## src/rtl/button_filter_pkg.sv

```systemverilog
// Shared constants and helpers for the button_filter debouncer.
// Mode encodings and the per-channel counter width derivation live here.
package button_filter_pkg;

  localparam int MODE_SYMMETRIC = 0;
  localparam int MODE_STRETCH   = 1;

  // Counter only has to reach HOLD-1, so clog2(HOLD) bits suffice (min 1).
  function automatic int cnt_width(input int hold);
    return (hold <= 2) ? 1 : $clog2(hold);
  endfunction

endpackage

```

## src/rtl/button_filter_chan.sv

```systemverilog
// One debounce channel: 2-flop synchroniser, hold counter, filtered level
// and registered rise/fall pulses aligned with the new filtered level.
module button_filter_chan
  import button_filter_pkg::*;
#(
  parameter int HOLD      = 100000,
  parameter int MODE      = MODE_SYMMETRIC,
  parameter bit RESET_VAL = 1'b0
) (
  input  logic clk,
  input  logic rst_n,
  input  logic in_i,
  output logic out_o,
  output logic rise_o,
  output logic fall_o
);

  localparam int              CNT_W   = cnt_width(HOLD);
  localparam logic [CNT_W-1:0] CNT_MAX = CNT_W'(HOLD - 1);

  logic             s1_q, s2_q;
  logic             out_q, out_d;
  logic [CNT_W-1:0] cnt_q, cnt_d;
  logic             rise_q, fall_q;

  // NOTE: every always_comb output gets a default first so no path leaves
  // it unassigned; otherwise synthesis infers a latch.
  always_comb begin
    out_d = out_q;
    cnt_d = cnt_q;
    if (MODE == MODE_STRETCH && s2_q) begin
      // Stretch mode: a high sample asserts immediately and re-arms the release.
      out_d = 1'b1;
      cnt_d = '0;
    end else if (s2_q == out_q) begin
      cnt_d = '0;
    end else if (cnt_q == CNT_MAX) begin
      out_d = s2_q;
      cnt_d = '0;
    end else begin
      cnt_d = cnt_q + 1'b1;
    end
  end

  // NOTE: state registers use non-blocking assignments so every flop samples
  // the pre-edge value of its neighbours, independent of statement order.
  always_ff @(posedge clk) begin
    if (!rst_n) begin
      s1_q   <= RESET_VAL;
      s2_q   <= RESET_VAL;
      out_q  <= RESET_VAL;
      cnt_q  <= '0;
      rise_q <= 1'b0;
      fall_q <= 1'b0;
    end else begin
      s1_q   <= in_i;
      s2_q   <= s1_q;
      out_q  <= out_d;
      cnt_q  <= cnt_d;
      // Pulses are registered alongside out_q so they coincide with the new level.
      rise_q <= out_d & ~out_q;
      fall_q <= ~out_d & out_q;
    end
  end

  assign out_o  = out_q;
  assign rise_o = rise_q;
  assign fall_o = fall_q;

endmodule

```

## src/rtl/button_filter.sv

```systemverilog
// Multi-channel button/switch debouncer: one independent filter per input bit
// plus a combined change strobe.
module button_filter
  import button_filter_pkg::*;
#(
  parameter int CHANNELS  = 4,
  parameter int HOLD      = 100000,
  parameter int MODE      = MODE_SYMMETRIC,
  parameter bit RESET_VAL = 1'b0
) (
  input  logic                clk,
  input  logic                rst_n,
  input  logic [CHANNELS-1:0] in,
  output logic [CHANNELS-1:0] out,
  output logic [CHANNELS-1:0] rise,
  output logic [CHANNELS-1:0] fall,
  output logic                any_change
);

  for (genvar g = 0; g < CHANNELS; g++) begin : g_chan
    button_filter_chan #(
      .HOLD      (HOLD),
      .MODE      (MODE),
      .RESET_VAL (RESET_VAL)
    ) u_chan (
      .clk    (clk),
      .rst_n  (rst_n),
      .in_i   (in[g]),
      .out_o  (out[g]),
      .rise_o (rise[g]),
      .fall_o (fall[g])
    );
  end

  assign any_change = |(rise | fall);

endmodule

```

## config.mk

```make
export PLATFORM = ihp-sg13g2
export DESIGN_NAME = button_filter
export DESIGN_NICKNAME = d
export VERILOG_FILES = /design/src/rtl/button_filter_pkg.sv /design/src/rtl/button_filter_chan.sv /design/src/rtl/button_filter.sv
export SDC_FILE = /design/constraint.sdc
export NUM_CORES = 1
export LEC_CHECK = 0
export ABC_AREA = 1
export BUFFER_PORTS_ARGS = -buffer_cell sg13g2_buf_1
export CAP_MARGIN = 20
export CORE_UTILIZATION = 46
export DETAILED_ROUTE_END_ITERATION = 16
export PLACE_DENSITY = 0.62
export REMOVE_ABC_BUFFERS = 1
export SLEW_MARGIN = 30
export SYNTH_ARGS = -nofsm -noshare
export SYNTH_HDL_FRONTEND = slang
export SYNTH_SLANG_ARGS = --single-unit
```

## constraint.sdc

```tcl
create_clock -name clk -period 1.9 [get_ports clk]
set_input_delay 0.095 -clock clk [delete_from_list [all_inputs] [get_ports clk]]
set_output_delay 0.095 -clock clk [all_outputs]
set_load 0.01 [all_outputs]
```

==> results by group, run 1 <==
Worst hold path
  • Hold Path Class: input pin to register

Yosys
  • Cell Area, Synth: 7270 sq um
  • Syn avg cell area: 15.9 sq um
  • Yosys reg bits: 88
  • Yosys top cell area share: 0.593
  • Post-synthesis sequential area ratio: 0.593
  • Count of cell types in the netlist: 20
  • Synth warn: 1
  • Top area cells in the synthesized netlist: dfrbpq_1, nor2_1, nor3_1
  • Leading area contributor after synthesis: dfrbpq_1
  • Mapped Cells: 457
  • Dominant synthesized flop cell: dfrbpq_1

Drt
  • Routed wire length: 9000 um
  • Top layer in use: Metal4
  • Drt wl/cell: roughly 15 um
  • Metal4 WL post-DR: about 130 um
  • Via count: approximately 2800
  • ANT nets after route: 0
  • Via/cell ratio: between 4 and 5
  • Drt initial violations: between 100 and 150
  • Metal3 wire len: around 3800 um
  • First-pass detailed-route iteration total: 4
  • DRC errors left: 0
  • WL Metal2: 5060 um

Place
  • Buffers on Ports: 18
  • GPL Wtd Cong: around 0.46
  • Final HPWL DP: between 6000 and 7000 um

STA
  • Fin crit period: between 1.5 and 2 ns
  • Final period util: 0.847
  • WHS: 0.00158 ns
  • Pins over their fanout limit: 1
  • Final Setup Violations: 0
  • Worst-Margin Slew: about 0.23 ns
  • Slew Viols, Final: 0
  • Relative slew slack: 0.909
  • Final Hold Vio Count: 0
  • FMAX: 621 MHz
  • Clock skew: 0.00465 ns
  • RSZ-0062 raised after global routing: false
  • Post-Route Setup TNS: 0 ns

Die
  • Well Taps: 0
  • Initial core utilization: 0.480
  • Die area: roughly 26000 sq um
  • Row count: 32
  • Die height: 161 um
  • Top Ports: 19
  • Chip width: approximately 160 um
  • Placeable Area: approximately 15000 sq um

Global routing
  • Initial antenna violation count: 0
  • Overall routing resource usage: 0.0524
  • First-pass GRT wire length: 15800 um
  • Vias in the first global route: roughly 2900
  • GR Overflow Total: 0
  • Pin count of the biggest net entering global routing: 17

Critical path
  • Critical register-to-register path startpoint: g_chan[3].u_chan.cnt_q[0]
  • FF-to-FF path depth: 9
  • CP Capture Point: g_chan[3].u_chan.cnt_q[16]
  • Setup Crit Path Kind: register to register
  • Crit path from: g_chan[3].u_chan.cnt_q[0]
  • CP max FO: 5
  • Worst EP arrival: 1.82 ns
  • Internal reg-to-reg setup slack: roughly 0.29 ns
  • Worst Path Required: between 2 and 2.5 ns
  • Worst R2R End: g_chan[3].u_chan.cnt_q[16]
  • Worst setup EP type: register
  • CP startpoint kind: register

Pwr
  • Power per standard cell area: ~430 nW/um^2
  • Peak supply drop: approximately 0.018 V
  • P_leak: 444 nW

Finish
  • Fin nets: between 500 and 600
  • P&R area growth vs syn: 16.5%
  • Fill cell count: between 800 and 900
  • ANT cells: 0
  • Fraction of layout cells with a size suffix above 1: 0.0654

CTS
  • Clock Tree Buf Depth: 2
  • CTS Root Cell: buf_4
  • TritonCTS buffer count: 17
  • CTS tree: built
  • Setup bufs post-CTS: 0
  • CTS HTree Levels: 4
  • Clock transition at path regs: roughly 0.04 ns
  • Worst skew pair latency: 0.33 ns
  • CTS Sinks: 88

Status
  • Status: finished with violations
  • Failing checks: max-fanout violations

Run
  • Max-cap viol count: 0
-- worst min-delay path by stage --
stage	startpoint	endpoint	slack, ns	depth (start not counted)
finish	rst_n	g_chan[3].u_chan.s2_q	0.002	3
global route	rst_n	g_chan[0].u_chan.s1_q	0.009	3
CTS	rst_n	g_chan[3].u_chan.s2_q	0.001	3
detailed placement	in[3]	g_chan[3].u_chan.s1_q	0.24	3
global placement	in[3]	g_chan[3].u_chan.s1_q	0.24	3
floorplan	rst_n	g_chan[0].u_chan.s1_q	0.17	2
-- power by group --
| group | internal, mW | switching [mW] | total [mW] |
|---|---|---|---|
| sequential | 2.51 | 0.00342 | 2.52 |
| combinational | 0.0136 | 0.0370 | 0.0506 |
| clock | 0.647 | 0.459 | 1.11 |
| total | 3.17 | 0.500 | 3.67 |
-- state kept, by name, indices dropped and copies added (netlist names) --
register              cells
g_chan.u_chan.cnt_q      68
g_chan.u_chan.fall_o      4
g_chan.u_chan.out_o       4
g_chan.u_chan.rise_o      4
g_chan.u_chan.s1_q        4
g_chan.u_chan.s2_q        4
-- cell families (layout without fill, tap and decap cells) --
| kind of cell | Yosys count | after routing | share of synthesized area |
|---|---|---|---|
| xor+xnor | 3 | 3 | 0.00599 |
| flops | 88 | 88 | 0.593 |
| simple gates | 258 | 258 | 0.309 |
| other cells | 1 | 88 | 0.000999 |
| buf+inv | 95 | 132 | 0.0756 |
| compound gates | 12 | 12 | 0.0150 |
-- worst max-delay path, stage by stage (launching register included) --
cell	delay (ns)
dfrbpq_1	0.20
nand2_2	0.08
nor3_2	0.11
nand4_1	0.20
nor3_2	0.17
nand4_1	0.24
nor3_2	0.20
nand3_1	0.14
nand2b_1	0.06
nor2b_1	0.09
-- through the flow --
stage / utilization / std cells / total power [mW] / setup WS [ns] / instance area (sq um)
final: 0.559 / 581 / 3.67 / 0.290 / 8470
after detailed placement: 0.525 / 551 / 2.59 / 0.301 / 7950
after global placement: 0.525 / 551 / 2.59 / 0.367 / 7950
after CTS: 0.559 / 581 / 3.71 / 0.278 / 8470
after global routing: 0.559 / 581 / 3.79 / 0.0423 / 8470
after floorplan: - / 526 / 2.57 / 0.519 / 7770
-- cell usage after synthesis (7+ instances only) --
master / count
inv_1: 77
nor3_1: 63
nand2_1: 40
o21ai_1: 8
dfrbpq_1: 88
nand3_1: 8
nor3_2: 10
nor2_1: 88
and2_1: 7
buf_1: 18
nand4_1: 14
-- metal layers --
layer | track usage | vias up
Metal1 | - | 1661
Metal2 | 0.134 | 1142
Metal3 | 0.0808 | 29
Metal4 | 0.000876 | 0
Metal5 | 0 | -
-- what timing repair did --
action,in CTS,in global routing
endpoints found under the hold margin,4,0
resized for setup,0,0
hold buffers,5,0
-- final cells by class --
class / count / area (sq um) / area share
clock inverter: 8 / 43.5 / 0.00514
multi-input combinational: 273 / 2400 / 0.283
inverter: 77 / 419 / 0.0495
timing repair buffer: 30 / 263 / 0.0311
tie: 88 / 639 / 0.0754
clock buffer: 17 / 392 / 0.0463
sequential: 88 / 4310 / 0.509
-- placed cells by master, fill, tap and decap left out, drive strengths merged, types with 5 or more instances in the layout --
master / synthesis / layout
tiehi: 1 / 88
nor2b: 12 / 12
o21ai: 8 / 8
dlygate4sd3: 0 / 5
nand3: 8 / 8
buf: 18 / 42
nand4: 14 / 14
dfrbpq: 88 / 88
inv: 77 / 85
nor3: 73 / 73
nand2: 45 / 45
nor4: 6 / 6
nor2: 88 / 88
and2: 7 / 7
nand2b: 5 / 5
No activity file was read; power rests on OpenSTA's default activity.
==> inputs of run 2 (changes only) <==
- ABC_AREA: 1 -> 0
- PLACE_DENSITY: 0.62 -> 0.64
- clock period: 1.9 -> 1.47 ns (I/O delays scaled with it)
==> run 2 against run 1 <==
  * The flow still finishes with violations (max-fanout violations)
  * Final cell count shrank 0.34%
  * Clock-buffer cell count did not move
  * Clock skew about the same
  * Highest routed layer unchanged
  * Routed wire length increased by 23%
  * Core utilization is 3.7 points lower
  * Synthesized cell count rose by 2.2%
  * Register-to-register slack lost 0.06 ns
  * Worst hold slack better by 0.047 ns
  * Clock power up 30%
==> results by group, run 2 <==
CTS
  • Worst skew pair latency: between 0.3 and 0.4 ns
  • CTS Sinks: 88
  • Setup bufs post-CTS: 0
  • Clock Tree Buf Depth: 2
  • TritonCTS buffer count: 17
  • CTS tree: built
  • CTS HTree Levels: 4
  • CTS Root Cell: buf_4
  • Clock transition at path regs: approximately 0.03 ns

Critical path
  • Bufs and invs on worst path: 1
  • CP max FO: 7
  • FF-to-FF path depth: 5
  • CP max stage delay: 0.29 ns
  • Worst setup EP type: register
  • Worst EP arrival: 1.45 ns
  • Critical register-to-register path startpoint: g_chan[2].u_chan.cnt_q[9]
  • CP startpoint kind: register
  • Worst R2R End: g_chan[2].u_chan.cnt_q[1]
  • Internal reg-to-reg setup slack: 0.23 ns
  • Setup Crit Path Kind: register to register
  • Kind of cell adding the most delay to the critical path: simple AND/OR/NAND/NOR gates
  • Critical path, cell by cell: and2_1 > nand4_1 > nor3_2 > buf_1 > nor3_1
  • Worst Path Required: 1.68 ns
  • Crit-path slowest cell: nor3_2

Finish
  • Design Area, Final: 9290 sq um
  • Most frequent cells in the layout: dfrbpq_1, tiehi, nor3_1
  • Utilization after layout: 0.522
  • Largest reg by FF count: g_chan.u_chan.cnt_q
  • Fill cell count: about 1000
  • Fraction of layout cells with a size suffix above 1: 0.0656
  • Fin nets: 579
  • Final non-filler cell total: just under 600
  • ANT cells: 0
  • Max reg flops: between 60 and 70
  • P&R area growth vs syn: 10.8%

Yosys
  • Simple logic cell fraction of the synthesized area: 0.276
  • Leading area contributor after synthesis: dfrbpq_1
  • Post-synth top cells: dfrbpq_1, nor3_1, xnor2_1
  • Yosys reg bits: about 90
  • Mux cell area share after synthesis: 0.0132
  • Synth warn: 1
  • Mapped Cells: 467
  • Area fraction in compound gates after synthesis: 0.0175
  • Syn avg cell area: roughly 18 sq um
  • Yosys top cell area share: 0.514
  • Dominant synthesized flop cell: dfrbpq_1
  • Top area cells in the synthesized netlist: dfrbpq_1, nor3_1, xnor2_1
  • Largest family of logic cells by synthesized area: simple AND/OR/NAND/NOR gates
  • Xor/xnor cell area share of the yosys netlist: 0.0987
  • Cell Area, Synth: 8380 sq um
  • Count of cell types in the netlist: 32
  • Post-synthesis sequential area ratio: 0.514
  • Most frequent cell after synthesis: dfrbpq_1

STA
  • Final period util: 0.846
  • FMAX: about 800 MHz
  • Worst-Margin Slew: approximately 0.33 ns
  • Post-Route Setup TNS: 0 ns
  • Final Setup Violations: 0
  • WHS: around 0.049 ns
  • Fin crit period: ~1.2 ns
  • Setup WS post-layout: 0.226 ns
  • Final Hold Vio Count: 0
  • RSZ-0062 raised after global routing: false
  • Slew Viols, Final: 0
  • Relative slew slack: 0.869
  • Clock skew: between 0.005 and 0.006 ns
  • Pins over their fanout limit: 1

Pwr
  • Design Power: between 4 and 5 mW
  • Peak supply drop: 0.0181 V
  • P_leak: about 560 nW
  • Power per standard cell area: between 500 and 600 nW/um^2

Place
  • Pre-CTS WS: between 0.2 and 0.25 ns
  • GPL Wtd Cong: between 0.4 and 0.5
  • Area post-placement: ~9000 sq um
  • Cells after DPL: 550
  • Final HPWL DP: approximately 8400 um
  • Buffers on Ports: 18

Die
  • Row count: 35
  • Die area: a little under 30000 sq um
  • Chip width: about 170 um
  • Top Ports: 19
  • Die height: ~170 um
  • Well Taps: 0
  • Placeable Area: 17800 sq um
  • Initial core utilization: 0.471

Drt
  • Drt wl/cell: about 19 um
  • Via count: between 3000 and 4000
  • Via/cell ratio: about 5.7
  • Routed wire length: 11100 um
  • First-pass detailed-route iteration total: 4
  • DRC errors left: 0
  • ANT nets after route: 0
  • Drt initial violations: around 150

Worst hold path
  • Hold Crit Depth: 3
  • Hold_sp: rst_n
  • Hold EP: g_chan[3].u_chan.fall_o
  • Hold Path Class: input pin to register

Global routing
  • Initial antenna violation count: 0
  • Overall routing resource usage: 0.0559
  • First-pass GRT wire length: about 19000 um
  • Pin count of the biggest net entering global routing: 17
  • GR Overflow Total: 0
  • Vias in the first global route: ~3300

Status
  • Status: finished with violations
  • Failing checks: max-fanout violations

Run
  • Max-cap viol count: 0
run 2: cell count changes in the layout (fill, tap and decap cells not counted), moves of 6 or more:
| cell | delta |
|---|---|
| and3_1 | +9 |
| buf_1 | +19 |
| nor2_1 | -67 |
| xor2_1 | +15 |
| nor2b_2 | -6 |
| nor4_1 | +12 |
| or2_1 | +6 |
| nand2_1 | -26 |
| nand4_1 | +6 |
| xnor2_1 | +39 |
| nand3_1 | +10 |
| and2_1 | +20 |
| inv_1 | -59 |
| and4_1 | +6 |
run 2: worst max path at each step:
stage / start / endpoint / slack, ns / depth (start not counted)
floorplan: g_chan[1].u_chan.cnt_q[0] / g_chan[1].u_chan.out_o / -0.01 / 4
global placement: g_chan[2].u_chan.cnt_q[0] / g_chan[2].u_chan.cnt_q[1] / 0.25 / 5
detailed placement: g_chan[1].u_chan.cnt_q[0] / g_chan[1].u_chan.cnt_q[16] / 0.24 / 5
CTS: g_chan[2].u_chan.cnt_q[9] / g_chan[2].u_chan.cnt_q[1] / 0.22 / 5
global route: g_chan[2].u_chan.cnt_q[9] / g_chan[2].u_chan.cnt_q[0] / 0.1 / 5
finish: g_chan[2].u_chan.cnt_q[9] / g_chan[2].u_chan.cnt_q[1] / 0.23 / 5
run 2: cell type report:
type                       instances  area (sq um)  area share
sequential                        88          4310       0.464
multi-input combinational        310          3400       0.366
tie                               88           639      0.0688
timing repair buffer              50           403      0.0434
clock buffer                      17           392      0.0422
inverter                          18          98.0      0.0106
clock inverter                     8          43.5     0.00469
run 2: cells by family (layout without fill, tap and decap cells):
family,count (synthesis),in the layout
AO/OA/AOI/OAI,13,13
buffers and inverters,68,93
multiplexers,6,6
other,1,88
XOR/XNOR,57,57
flip-flops,88,88
AND/OR/NAND/NOR,234,234
run 2: where the power goes:
part           total (mW)  switching (mW)  internal [mW]
registers            3.25         0.00566           3.25
clock network        1.44           0.603          0.836
logic              0.0648          0.0463         0.0185
run 2: timing repair:
| item | in CTS | in global routing |
|---|---|---|
| hold buffers | 4 | 0 |
| resized for setup | 0 | 0 |
| hold endpoints to repair | 4 | 0 |
run 2: metal layers:
layer   wire length, um  track usage  part of all wire  vias up
Metal1                -            -                 -     1793
Metal2             6020        0.143              0.54     1482
Metal3             4890       0.0865              0.44       42
Metal4              162     0.000949             0.015        0
Metal5                0            0                 0        -
run 2: worst min-delay path, stage by stage:
cell and delay [ns]:
buf_1 0.13, nand4_1 0.10, nor3_1 0.04
==> inputs of run 3 (changes only) <==
- PLACE_DENSITY: 0.64 -> 0.61
- clock period: 1.47 -> 1.2 ns (I/O delays scaled with it)
==> run 3 against run 2 <==
  * The flow still finishes with violations (max-fanout violations)
  * Total power grew 23%
  * Clock skew increased by 0.0015 ns
  * Core utilization grew 0.82 points
  * Global-route usage rose by 0.086 points
  * Cell area grew 1.6%
  * Combinational power grew 24%
  * Setup slack got worse by 0.15 ns
  * Sequential share of layout area decreased by 0.71 points
  * Routed wire length rose by 0.85%
  * Flip-flop and latch count is the same
  * Largest cell class unchanged
==> results by group, run 3 (synthesis results as in run 2) <==
Status
  • Status: finished with violations
  • Failing checks: max-fanout violations

Die
  • Row count: 35
  • Chip width: 170 um
  • Die area: 28900 sq um
  • Placeable Area: 17800 sq um
  • Top Ports: 19
  • Well Taps: 0
  • Initial core utilization: 0.471
  • Die height: about 170 um

Pwr
  • Power per standard cell area: 618 nW/um^2
  • Gate power share: 0.014
  • Internal power: 5.03 mW
  • Clk pwr share: 0.303
  • Sequential share of power: 0.684
  • Net Sw Frac: 0.138
  • Net Sw Power: between 800 and 900 uW
  • Peak supply drop: 0.00601 V
  • P_leak: between 500 and 600 nW

STA
  • Final period util: 0.938
  • Fin crit period: ~1.1 ns
  • Final Setup Violations: 0
  • Final Hold Vio Count: 0
  • Worst-Margin Slew: 0.353 ns
  • RSZ-0062 raised after global routing: true
  • Pins over their fanout limit: 1
  • Clock skew: ~0.0066 ns
  • WHS: 0.00625 ns
  • Slew Viols, Final: 0
  • Relative slew slack: 0.859
  • Setup WS post-layout: about 0.075 ns
  • FMAX: 889 MHz

CTS
  • TritonCTS buffer count: 17
  • CTS HTree Levels: 4
  • CTS Sinks: 88
  • Clock Tree Buf Depth: 2
  • Worst skew pair latency: about 0.33 ns
  • CTS tree: built
  • CTS Root Cell: buf_4
  • Clock transition at path regs: 0.03 ns

Worst hold path
  • Hold Path Class: input pin to register
  • Hold_sp: rst_n

Drt
  • WL Metal2: about 6000 um
  • Drt wl/cell: approximately 19 um
  • Drt initial violations: around 130
  • ANT nets after route: 0
  • Via/cell ratio: 5.51
  • Via count: between 3000 and 4000
  • DRC errors left: 0
  • Routed wire length: approximately 11000 um
  • Metal3 wire len: 4900 um
  • Metal4 WL post-DR: ~120 um
  • First-pass detailed-route iteration total: 4

Place
  • Pre-CTS WS: between 0.09 and 0.1 ns
  • GPL Wtd Cong: 0.452
  • Buffers on Ports: 18
  • Final HPWL DP: 8420 um

Global routing
  • GR Overflow Total: 0
  • Pin count of the biggest net entering global routing: 17
  • First-pass GRT wire length: about 19000 um
  • Overall routing resource usage: 0.0568
  • Vias in the first global route: 3408
  • Initial antenna violation count: 0

Critical path
  • Worst Path Required: around 1.4 ns
  • CP max FO: 7
  • Critical register-to-register path startpoint: g_chan[3].u_chan.cnt_q[11]
  • Crit path from: g_chan[3].u_chan.cnt_q[11]
  • Setup Crit Path Kind: register to register
  • CP startpoint kind: register
  • Worst setup EP type: register
  • Worst EP arrival: around 1.3 ns

Finish
  • ANT cells: 0
  • Fin nets: 594
  • Most frequent cells in the layout: dfrbpq_1, tiehi, nor3_1
  • Fill cell count: roughly 1000
  • Max reg flops: slightly below 70
  • P&R area growth vs syn: 12.5%
  • Fraction of layout cells with a size suffix above 1: 0.0758
  • Largest reg by FF count: g_chan.u_chan.cnt_q

Run
  • Max-cap viol count: 0
[run 3: cell count changes in the layout (fill, tap and decap cells not counted), sizes merged]
cell / change
buf: +15
[run 3: final timing paths]
check,end,slack (ns),cells after the start
worst max-delay path,g_chan[3].u_chan.cnt_q[16],0.07,4
worst min-delay path,g_chan[3].u_chan.s2_q,0.006,3
worst max register to register,g_chan[3].u_chan.cnt_q[16],0.07,4
worst min register to register,g_chan[3].u_chan.s2_q,0.26,1
[run 3: final cells by class]
cell class / instances / area [sq um] / area share
Clock buffer: 17 / 392 / 0.0416
Clock inverter: 8 / 43.5 / 0.00462
Inverter: 18 / 98.0 / 0.0104
Multi-Input combinational cell: 310 / 3410 / 0.362
Sequential cell: 88 / 4310 / 0.457
Tie cell: 88 / 639 / 0.0677
Timing Repair Buffer: 65 / 537 / 0.0569
[run 3: routing by layer]
metal | track usage | part of all wire | vias to the layer above
Metal5 | 0 | 0 | -
Metal4 | 0 | 0.010 | 0
Metal3 | 0.0889 | 0.44 | 31
Metal2 | 0.144 | 0.55 | 1416
Metal1 | - | - | 1824
[run 3: critical path, cell delays in order, from the launching register on]
cell,delay (ns)
dfrbpq_1,0.26
nand4_1,0.19
nor4_2,0.22
mux2_1,0.20
nor4_1,0.12
[run 3: repair_timing]
| action | CTS | global route |
|---|---|---|
| setup endpoints to repair | 0 | 9 |
| setup buffers | 0 | 1 |
| resized for setup | 0 | 4 |
| hold buffers | 4 | 0 |
| hold endpoints to repair | 4 | 0 |
[run 3: power groups by stage]
| stage | clock, mW | sequential (mW) | combinational (mW) |
|---|---|---|---|
| after floorplan | 0 | 4.03 | 0.0462 |
| after global placement | 0 | 4.03 | 0.0688 |
| after detailed placement | 0 | 4.03 | 0.0699 |
| after CTS | 1.82 | 3.99 | 0.0777 |
| after global routing | 1.94 | 3.98 | 0.0937 |
| final | 1.76 | 3.99 | 0.0804 |
[run 3: through the flow]
step                      power [mW]  instance area, sq um  cells  TNS (ns)  utilization
after floorplan                 4.07                  8450    504     -3.23            -
after global placement          4.10                  8910    564         0        0.501
after detailed placement        4.10                  8910    564         0        0.501
after CTS                       5.89                  9410    593         0        0.529
after global routing            6.02                  9430    594    -0.126        0.530
final                           5.83                  9430    594         0        0.530
